==> src/rtl/alu_arbiter.sv <==
// alu_arbiter: round-robin front end that shares one EX stage between two requesters.
// Latches the winner's operands, kicks EX, and returns result/err with a WAIT timeout.
module alu_arbiter #(
  parameter int DATA_W  = 32,
  parameter int TIMEOUT = 8
) (
  input  logic              clk,
  input  logic              reset,
  input  logic              req0,
  input  logic              req1,
  input  logic [3:0]        op0,
  input  logic [3:0]        op1,
  input  logic [DATA_W-1:0] a0,
  input  logic [DATA_W-1:0] b0,
  input  logic [DATA_W-1:0] a1,
  input  logic [DATA_W-1:0] b1,
  output logic              gnt0,
  output logic              gnt1,
  output logic              rvalid0,
  output logic              rvalid1,
  output logic [DATA_W-1:0] result0,
  output logic [DATA_W-1:0] result1,
  output logic              err0,
  output logic              err1,
  output logic [3:0]        alu_op,
  output logic [DATA_W-1:0] alu_a,
  output logic [DATA_W-1:0] alu_b,
  output logic              alu_start,
  input  logic [DATA_W-1:0] alu_result,
  input  logic              alu_done
);

  typedef enum logic [1:0] {
    S_IDLE  = 2'd0,
    S_ISSUE = 2'd1,
    S_WAIT  = 2'd2
  } state_t;

  localparam logic [7:0] CNT_LAST = 8'(TIMEOUT - 1);

  state_t            r_state, w_state_nxt;
  logic [7:0]        r_cnt, w_cnt_nxt;
  logic              r_win, w_win_nxt;
  logic              r_last, w_last_nxt;
  logic              r_gnt0, w_gnt0_nxt, r_gnt1, w_gnt1_nxt;
  logic              r_rvalid0, w_rvalid0_nxt, r_rvalid1, w_rvalid1_nxt;
  logic              r_err0, w_err0_nxt, r_err1, w_err1_nxt;
  logic [DATA_W-1:0] r_result0, w_result0_nxt, r_result1, w_result1_nxt;
  logic [3:0]        r_alu_op, w_alu_op_nxt;
  logic [DATA_W-1:0] r_alu_a, w_alu_a_nxt, r_alu_b, w_alu_b_nxt;
  logic              r_alu_start, w_alu_start_nxt;
  logic              w_pick, w_fin, w_fin_err;
  logic [DATA_W-1:0] w_fin_res;

  // On a tie the requester that was not served last wins; r_last resets to 1 so requester 0 wins first.
  assign w_pick = (req0 && req1) ? ~r_last : req1;

  // Next-state and next-output logic.
  always_comb begin
    w_state_nxt     = r_state;
    w_cnt_nxt       = r_cnt;
    w_win_nxt       = r_win;
    w_last_nxt      = r_last;
    w_gnt0_nxt      = 1'b0;
    w_gnt1_nxt      = 1'b0;
    w_rvalid0_nxt   = 1'b0;
    w_rvalid1_nxt   = 1'b0;
    w_err0_nxt      = 1'b0;
    w_err1_nxt      = 1'b0;
    w_result0_nxt   = r_result0;
    w_result1_nxt   = r_result1;
    w_alu_op_nxt    = r_alu_op;
    w_alu_a_nxt     = r_alu_a;
    w_alu_b_nxt     = r_alu_b;
    w_alu_start_nxt = 1'b0;
    w_fin           = 1'b0;
    w_fin_err       = 1'b0;
    w_fin_res       = {DATA_W{1'b0}};
    case (r_state)
      S_IDLE: begin
        if (req0 || req1) begin
          w_win_nxt       = w_pick;
          w_gnt0_nxt      = ~w_pick;
          w_gnt1_nxt      = w_pick;
          w_alu_start_nxt = 1'b1;
          w_alu_op_nxt    = w_pick ? op1 : op0;
          w_alu_a_nxt     = w_pick ? a1 : a0;
          w_alu_b_nxt     = w_pick ? b1 : b0;
          w_state_nxt     = S_ISSUE;
        end else begin
          w_state_nxt = S_IDLE;
        end
      end
      S_ISSUE: begin
        w_cnt_nxt   = 8'd0;
        w_state_nxt = S_WAIT;
      end
      S_WAIT: begin
        // A done arriving in the last allowed WAIT cycle still beats the timeout.
        if (alu_done) begin
          w_fin     = 1'b1;
          w_fin_res = alu_result;
        end else if (r_cnt == CNT_LAST) begin
          w_fin     = 1'b1;
          w_fin_err = 1'b1;
        end else begin
          w_cnt_nxt = r_cnt + 8'd1;
        end
      end
      default: begin
        w_state_nxt = S_IDLE;
      end
    endcase
    if (w_fin) begin
      w_state_nxt = S_IDLE;
      w_cnt_nxt   = 8'd0;
      w_last_nxt  = r_win;
      if (r_win) begin
        w_rvalid1_nxt = 1'b1;
        w_err1_nxt    = w_fin_err;
        w_result1_nxt = w_fin_res;
      end else begin
        w_rvalid0_nxt = 1'b1;
        w_err0_nxt    = w_fin_err;
        w_result0_nxt = w_fin_res;
      end
    end else begin
      w_last_nxt = r_last;
    end
  end

  // State and output registers.
  always_ff @(posedge clk or posedge reset) begin
    if (reset) begin
      r_state     <= S_IDLE;
      r_cnt       <= 8'd0;
      r_win       <= 1'b0;
      r_last      <= 1'b1;
      r_gnt0      <= 1'b0;
      r_gnt1      <= 1'b0;
      r_rvalid0   <= 1'b0;
      r_rvalid1   <= 1'b0;
      r_err0      <= 1'b0;
      r_err1      <= 1'b0;
      r_result0   <= {DATA_W{1'b0}};
      r_result1   <= {DATA_W{1'b0}};
      r_alu_op    <= 4'd0;
      r_alu_a     <= {DATA_W{1'b0}};
      r_alu_b     <= {DATA_W{1'b0}};
      r_alu_start <= 1'b0;
    end else begin
      r_state     <= w_state_nxt;
      r_cnt       <= w_cnt_nxt;
      r_win       <= w_win_nxt;
      r_last      <= w_last_nxt;
      r_gnt0      <= w_gnt0_nxt;
      r_gnt1      <= w_gnt1_nxt;
      r_rvalid0   <= w_rvalid0_nxt;
      r_rvalid1   <= w_rvalid1_nxt;
      r_err0      <= w_err0_nxt;
      r_err1      <= w_err1_nxt;
      r_result0   <= w_result0_nxt;
      r_result1   <= w_result1_nxt;
      r_alu_op    <= w_alu_op_nxt;
      r_alu_a     <= w_alu_a_nxt;
      r_alu_b     <= w_alu_b_nxt;
      r_alu_start <= w_alu_start_nxt;
    end
  end

  assign gnt0      = r_gnt0;
  assign gnt1      = r_gnt1;
  assign rvalid0   = r_rvalid0;
  assign rvalid1   = r_rvalid1;
  assign err0      = r_err0;
  assign err1      = r_err1;
  assign result0   = r_result0;
  assign result1   = r_result1;
  assign alu_op    = r_alu_op;
  assign alu_a     = r_alu_a;
  assign alu_b     = r_alu_b;
  assign alu_start = r_alu_start;

endmodule

==> config.mk <==
export PLATFORM = asap7
export DESIGN_NAME = alu_arbiter
export DESIGN_NICKNAME = d
export VERILOG_FILES = /design/src/rtl/alu_arbiter.sv
export SDC_FILE = /design/constraint.sdc
export NUM_CORES = 1
export LEC_CHECK = 0
export ABC_AREA = 1
export BUFFER_PORTS_ARGS = -buffer_cell BUFx2_ASAP7_75t_R
export CORE_MARGIN = 1
export CORE_UTILIZATION = 40
export CORNER = TC
export CTS_CLUSTER_SIZE = 30
export DETAILED_ROUTE_END_ITERATION = 8
export GPL_TIMING_DRIVEN = 0
export PLACE_DENSITY_LB_ADDON = 0.12
export SYNTH_ARGS = -nofsm -noshare
export SYNTH_HDL_FRONTEND = slang
export SYNTH_SLANG_ARGS = --single-unit
==> constraint.sdc <==
# times in ps, capacitances in fF
create_clock -name clk -period 910 [get_ports clk]
set_clock_uncertainty 20 [all_clocks]
set_input_delay 227.5 -clock clk [delete_from_list [all_inputs] [get_ports clk]]
set_output_delay 227.5 -clock clk [all_outputs]
set_load 5 [all_outputs]
* Word level (Yosys, flattened, before mapping)
Index checks and enable logic that the tools add are counted.
Storage, ports and cells: bits in registers 151, input bits 173, word-level logic and storage cells 66
Cells by class: add/sub/neg operators 1, equal/unequal tests 6, muxes and demuxes 32, bitwise operators 3, reductions and logical operators 8
Operator list (count):
- 32-bit 2-to-1 mux | 4
- 8-bit 2-to-1 mux | 3
- 1-bit 2-to-1 mux | 21
- 8-bit one-hot mux with 2 select lines | 1
- 8-bit by 1-bit adder with 8-bit output (second input constant) | 1
- 8-bit by 3-bit == test with 1-bit output (second input constant) | 1
- 3-bit inequality test (second input constant) | 2
- 2-bit one-hot mux with 3 select lines | 1
- 2-bit AND reduction | 3
- 4-bit 2-to-1 mux | 1
- 1-bit NOT | 3
- 3-bit AND reduction | 1
- 3-bit nonzero test | 1
- 2-bit by 1-bit == test with 1-bit output (second input constant) | 1
- 2-bit == test (second input constant) | 1
- 2-bit zero test | 1
- 2-bit 2-to-1 mux | 1
- 2-bit inequality test (second input constant) | 1
- 1-bit logical AND | 1
- 1-bit logical OR | 1

* Depth between registers and ports, before layout
Gate-level depths: netlist of the first run.
depth in word-level cells 6, depth in mapped cells 7, mapped depth without buffers 6

* Least setup slack after synthesis of the first run
Ideal clock, no wire load.
path kind input to register, start input port req0, end register r_alu_b[4] (netlist: alu_b[4]), arrival 365.4 ps, required time 862.0 ps, path slack 496.6 ps, stages 6, path buffers 2, path through NOR2x1 NOR2x2 BUFx3 BUFx3 OAI21x1 OAI22x1
Between the ends: cells in the longest elaborated chain, start to end 3, elaborated cells on any way between the ends 5, those cells by class mux (2); reduce/logical (3)
Ends and longest elaborated chain:
- from (decl) | RTL line 9 | input logic req0,
- 1-bit logical AND | RTL line 56 | assign w_pick = (req0 && req1) ? ~r_last : req1;
- 1-bit 2-to-1 mux | RTL line 56
- 32-bit 2-to-1 mux | RTL line 88 | w_alu_b_nxt = w_pick ? b1 : b0;
- to (signal assigned) | RTL line 149 | r_alu_b <= {DATA_W{1'b0}};
- to (signal assigned) | RTL line 166 | r_alu_b <= w_alu_b_nxt;
- to (decl) | RTL line 50 | logic [DATA_W-1:0] r_alu_a, w_alu_a_nxt, r_alu_b, w_alu_b_nxt;
Several ways; a longest one is shown, not always the timed one. A chain may end at the register's enable or synchronous reset.

* Final worst setup path of the first run
start register r_result1[30] (netlist: result1[30]), end output port result1[30]
RTL lines:
- from (decl) | RTL line 48 | logic [DATA_W-1:0] r_result0, w_result0_nxt, r_result1, w_result1_nxt;
- from (signal assigned) | RTL line 146 | r_result1 <= {DATA_W{1'b0}};
- from (signal assigned) | RTL line 163 | r_result1 <= w_result1_nxt;
- to (decl) | RTL line 22 | output logic [DATA_W-1:0] result1,
No word-level cell between the ends.

==> run summary, run 1 <==
status -> completed
min-delay src -> result1[22]$_DFFE_PP0P_
max-cap violations -> 0
WL final -> 2830 um
WL/cell -> 2.02 um
R2R cell count -> 5
Max Clock Freq -> 2230 MHz
max-slew violations -> 0
mapped cell area -> 113 um2
detailed placer's ending HPWL -> 2240 um
placed cells -> 1,368
# setup viols final -> 0
Area Growth Syn to Fin -> 35.2%
Tot GR Track Use -> 0.0966
CTS tree -> done
Reg clk slew, reported paths -> 17 ps
reg-to-reg slack, setup -> 604 ps
critical-path cell list -> INVx1 -> BUFx2
dominant synthesized flop cell -> DFFASRHQNx1
Post-DRT Antenna Nets -> 0
Port-buffer cells -> 311
RePlAce Congestion -> 0.552
antenna cells -> 0
PostCTS Resize Cnt -> 0
DRT iter0 DRCs -> 139
Vias/cell -> 6.23
Crit Path Max Fanout -> 2
WP data arrival -> 200 ps
Pwr per Cell Area -> 7440 nW/um2
r2r startpoint -> r_state[1]$_DFFE_PP0P_
leading area contributor after synthesis -> DFFASRHQNx1
worst-margin pin slew -> 89.2 ps
vias in the first global route -> 8,165
Fill cells -> 1,585
pre-CTS setup slack -> 451 ps
crit path capture type -> output port
fraction of registers with async set/reset -> 1.00
CTS Buffer Depth -> 2
Netlist cell types -> 27
placed inst area -> 147 um2
Final Hold Fails -> 0
RSZ-0062 raised after global routing -> no
Initial DRT Pass Iterations -> 3
commonest cells after routing, fill and taps aside -> BUFx2, INVx1, DFFASRHQNx1, TIEHIx1, OAI21x1
post-synthesis register bit count -> 151
nets@finish -> 1,438
post-route minimum period -> 448 ps
level count of the clock H-tree -> 4
largest cells by area after synthesis -> DFFASRHQNx1, OAI21x1, OAI22x1, INVx1, NOR2x1
Hold Path Class -> register to register
Die Area -> 353 um2
reg-to-reg endpoint -> alu_b[25]$_DFFE_PP0P_
Max-slew headroom -> 0.721
total power after layout -> 1.14 mW
WL M3 -> 1210 um
Cells after Synth -> 782
Worst Hold End -> result1[22]$_DFFE_PP0P_
post-CTS setup repair buffer count -> 0
share of cells above drive strength 1 -> 0.325
CTS Hold Buffers Added -> 0
Final WS setup -> 462 ps
Leakage -> 100 nW
Seq/Total Area, Yosys -> 0.507
number of buffers created by CTS -> 17
DIE WIDTH -> 18.8 um
num rows -> 61
Core Box Area -> 276 um2
Startpoint Class -> register
WL M2 -> 1070 um
I/O pin count -> 312
Worst VDD drop -> 1860 uV
final core utilization -> 0.554
Tcrit/Tclk final -> 0.492
DR DRC count -> 0
CP peak stage delay -> 68 ps
largest net degree at the start of global routing -> 53
Starting Density -> 0.410
Worst Hold Path Cells -> 1
CP Data Required Time -> 663 ps
Die Span Y -> 18.8 um
most common cell after layout, fill and taps aside -> BUFx2
Routed M4 length -> 364 um
first-pass GRT wire length -> 4270 um
Synth top area share -> 0.507
CTS sink cnt -> 151
GRT Residual Overflow -> 0
via count -> 8,722
Root Buffer -> BUFx4
Skew-Pair Late Insertion Delay -> 85 ps
syn_area_per_cell -> 0.144 um2
total number of yosys warnings -> 1
Crit Path Category -> register to output port
post-route cell area -> 153 um2
Final Non-Filler Cells -> 1,400
slowest CP cell -> DFFASRHQNx1
## sequential cells by signal, summed over array words and instances, names as in the netlist
register	cells
alu_start	1
gnt1	1
rvalid1	1
alu_a	32
alu_op	4
rvalid0	1
result1	32
err1	1
err0	1
r_last	1
result0	32
r_state	2
gnt0	1
r_cnt	8
r_win	1
alu_b	32
## layer usage
layer	up-vias	part of all wire	global-route usage
M7	-	0	0
M6	0	0	0
M5	2	0.068	0.0447
M4	179	0.13	0.0418
M3	593	0.43	0.172
M2	4658	0.38	0.224
M1	3290	-	-
## Yosys cell counts, drive strengths merged, types with 3 or more instances
cell       instances
AND2               4
NOR2              81
OR3               64
OAI21            133
AOI21              6
AND3               3
DFFASRHQN        151
OAI22             65
INV              189
AO21               8
XOR2               3
NAND2             18
BUF               48
## through the flow
step | setup TNS, ps | hold slack (ps)
2_1_floorplan | 0 | 34.8
3_3_place_gp | -100 | 36.2
3_5_place_dp | 0 | 36.3
4_1_cts | 0 | 36.2
5_1_grt | 0 | 36.8
6_report | 0 | 35.6
## how the worst max path moves through the flow
stage                       startpoint                   end  cells after the start
4_1_cts        result0[30]$_DFFE_PP0P_           result0[30]                      2
2_1_floorplan                    reset    r_last$_DFFE_PP1P_                      1
5_1_grt        result0[30]$_DFFE_PP0P_           result0[30]                      2
6_report       result1[30]$_DFFE_PP0P_           result1[30]                      2
3_5_place_dp                      req1  alu_b[1]$_DFFE_PP0P_                      7
3_3_place_gp                     reset    r_last$_DFFE_PP1P_                      2
## power breakdown
group          leakage, nW  internal (mW)  total, mW  switching [mW]
clock                 6.81         0.0868      0.175          0.0880
sequential            25.4          0.314      0.381          0.0672
combinational         68.0          0.199      0.580           0.380
## worst max-delay path: cells and delay by family (launching register included)
| family | cells | cell delay, ps |
|---|---|---|
| flops | 1 | 68 |
| buf+inv | 2 | 47 |
## layout make-up
| class | instances | area, um2 | share of cell area |
|---|---|---|---|
| clock buffers | 18 | 3.44 | 0.0225 |
| clock inverters | 14 | 2.43 | 0.0159 |
| multi-input cells | 393 | 43.2 | 0.283 |
| inverters | 189 | 8.37 | 0.0548 |
| repair buffers | 314 | 23.8 | 0.156 |
| tie cells | 151 | 6.60 | 0.0433 |
| plain buffers | 48 | 4.05 | 0.0265 |
| flip-flops and latches | 151 | 57.2 | 0.375 |
| well taps | 122 | 3.56 | 0.0233 |
## cell families (layout without fill, tap and decap cells)
family                 Yosys count  count (layout)  share of synthesized area
AO/OA/AOI/OAI                  217             217                      0.239
XOR/XNOR                         3               3                    0.00426
buffers and inverters          237             583                      0.110
flip-flops                     151             151                      0.507
other                            1             151                   0.000387
AND/OR/NAND/NOR                173             173                      0.140
Power figures use the tool's default switching activity.
==> run 2, diff against run 1 <==
Clock period 910 ps to 380 ps, I/O delays scaled along.
==> run summary, run 2 (synthesis gave the netlist of run 1 again) <==
PostCTS Resize Cnt -> 0 (unchanged)
post-CTS setup repair buffer count -> 0 (unchanged)
Area Growth Syn to Fin -> 34.2%
WP data arrival -> 199 ps (-2 ps)
post-route minimum period -> 314 ps
num rows -> 61 (unchanged)
Hold Path Class -> primary input to register
multi-input logic area -> 43.2 um2 (unchanged)
I/O pin count -> 312 (unchanged)
CTS sink cnt -> 151 (unchanged)
register area -> 57.2 um2 (unchanged)
Crit Path Category -> register to output port
Final Hold Fails -> 0 (unchanged)
detailed placer's ending HPWL -> 2210 um (-1.4%)
Tot GR Track Use -> 0.0961 (-0.000497)
WL final -> 2800 um (-1.1%)
Leakage -> 100 nW (-0.12%)
Psw -> 1.25 mW (+130%)
Core Box Area -> 276 um2 (unchanged)
CTS Buffer Depth -> 2 (unchanged)
via count -> 8,646 (-0.87%)
crit path capture type -> output port
max-cap violations -> 0 (unchanged)
final core utilization -> 0.549 (-0.00439)
CTS Hold Buffers Added -> 0 (unchanged)
status -> completed
Crit Path Max Fanout -> 2 (unchanged)
Reg clk slew, reported paths -> 16 ps (about the same)
DIE WIDTH -> 18.8 um (unchanged)
Max-slew headroom -> 0.563 (-0.159)
Post-DRT Antenna Nets -> 0 (unchanged)
Die Area -> 353 um2 (unchanged)
Startpoint Class -> register
antenna cells -> 0 (unchanged)
largest net degree at the start of global routing -> 58 (+9.4%)
P_int -> 1.47 mW (+150%)
RePlAce Congestion -> 0.555 (+0.47%)
max-slew violations -> 0 (unchanged)
RSZ-0062 raised after global routing -> no
switch share -> 0.459 (-0.0120)
Starting Density -> 0.410 (unchanged)
Skew-Pair Late Insertion Delay -> 84 ps (about the same)
Seq pwr share -> 0.336 (about the same)
Max Clock Freq -> 3190 MHz
nets@finish -> 1,437 (-0.070%)
level count of the clock H-tree -> 4 (unchanged)
CP Data Required Time -> 265 ps (-397 ps)
Clk pwr share -> 0.155 (about the same)
share of cells above drive strength 1 -> 0.323 (-0.00212)
total power after layout -> 2.72 mW (+140%)
placed cells -> 1,367 (-0.073%)
Tcrit/Tclk final -> 0.825
most common cell after layout, fill and taps aside -> BUFx2
Die Span Y -> 18.8 um (unchanged)
vias in the first global route -> 8,156 (-0.11%)
Pwr per Cell Area -> 18,000 nW/um2 (+140%)
Worst VDD drop -> 3820 uV (+110%)
Vias/cell -> 6.19 (-0.59%)
number of buffers created by CTS -> 17 (unchanged)
GRT Residual Overflow -> 0 (unchanged)
DRT iter0 DRCs -> 147 (+5.8%)
commonest cells after routing, fill and taps aside -> BUFx2, INVx1, DFFASRHQNx1, TIEHIx1, OAI21x1
post-route cell area -> 151 um2 (-0.79%)
WL/cell -> 2.01 um (-0.81%)
worst-margin pin slew -> 140 ps (+50.8 ps)
first-pass GRT wire length -> 4240 um (-0.61%)
Fill cells -> 1,566 (-1.2%)
Root Buffer -> BUFx4
placed inst area -> 147 um2 (-0.14%)
Port-buffer cells -> 311 (unchanged)
setup TNS -> 0 ps (unchanged)
# setup viols final -> 0 (unchanged)
Final Non-Filler Cells -> 1,396 (-0.29%)
Initial DRT Pass Iterations -> 3 (unchanged)
DR DRC count -> 0 (unchanged)
Logic pwr share -> 0.509 (about the same)
CTS tree -> done
## run 2: cell types whose count changed in the layout (fill, tap and decap cells not counted), sizes merged
cell     previous run  this run
CKINVDC             5         0
BUF               380       384
INV               198       195
## run 2: final cells by class
type	instances	share of cell area
clock inverter	6	0.00327
tap	122	0.0235
timing repair buffer	313	0.155
buffer	48	0.0268
clock buffer	23	0.0289
inverter	189	0.0552
multi-input combinational	393	0.285
sequential	151	0.378
tie	151	0.0436
## run 2: metrics by stage
stage,hold WS [ps],worst slack [ps]
2_1_floorplan,34.8,71.8
3_3_place_gp,36.1,-18.5
3_5_place_dp,36.4,51.9
4_1_cts,6.98,64.2
5_1_grt,4.36,55.8
6_report,8.96,66.5
## run 2: metal layers
metal  up-vias  wire, um  global-route usage
M6           0         0                   0
M2        4621      1060               0.226
M1        3285         -                   -
M3         568      1160               0.166
M5           4       216              0.0469
M7           -         0                   0
M4         168       358              0.0427
## run 2: worst max-delay path: stages, from the launching register on
cell         delay (ps)
DFFASRHQNx1          66
INVx1                17
BUFx2                30
## run 2: power groups by stage
stage	clock network [mW]	logic [mW]	registers, mW
6_report	0.421	1.39	0.915
5_1_grt	0.443	1.45	0.928
4_1_cts	0.428	1.40	0.916
3_5_place_dp	0	1.40	0.924
3_3_place_gp	0	1.39	0.923
2_1_floorplan	0	1.03	0.906
## run 2: final timing paths
path                                          from                 endpoint  depth (start not counted)  slack, ps
max in group asynchronous                    reset       r_last$_DFFE_PP1P_                          3        194
hold / removal                              b1[31]    alu_b[31]$_DFFE_PP0P_                          3          9
min in group asynchronous                    reset    alu_a[26]$_DFFE_PP0P_                          2         21
setup reg to reg            r_state[1]$_DFFE_PP0P_    alu_b[15]$_DFFE_PP0P_                          5         73
hold reg to reg            result0[26]$_DFFE_PP0P_  result0[26]$_DFFE_PP0P_                          1         36
setup / recovery            result1[6]$_DFFE_PP0P_               result1[6]                          2         66
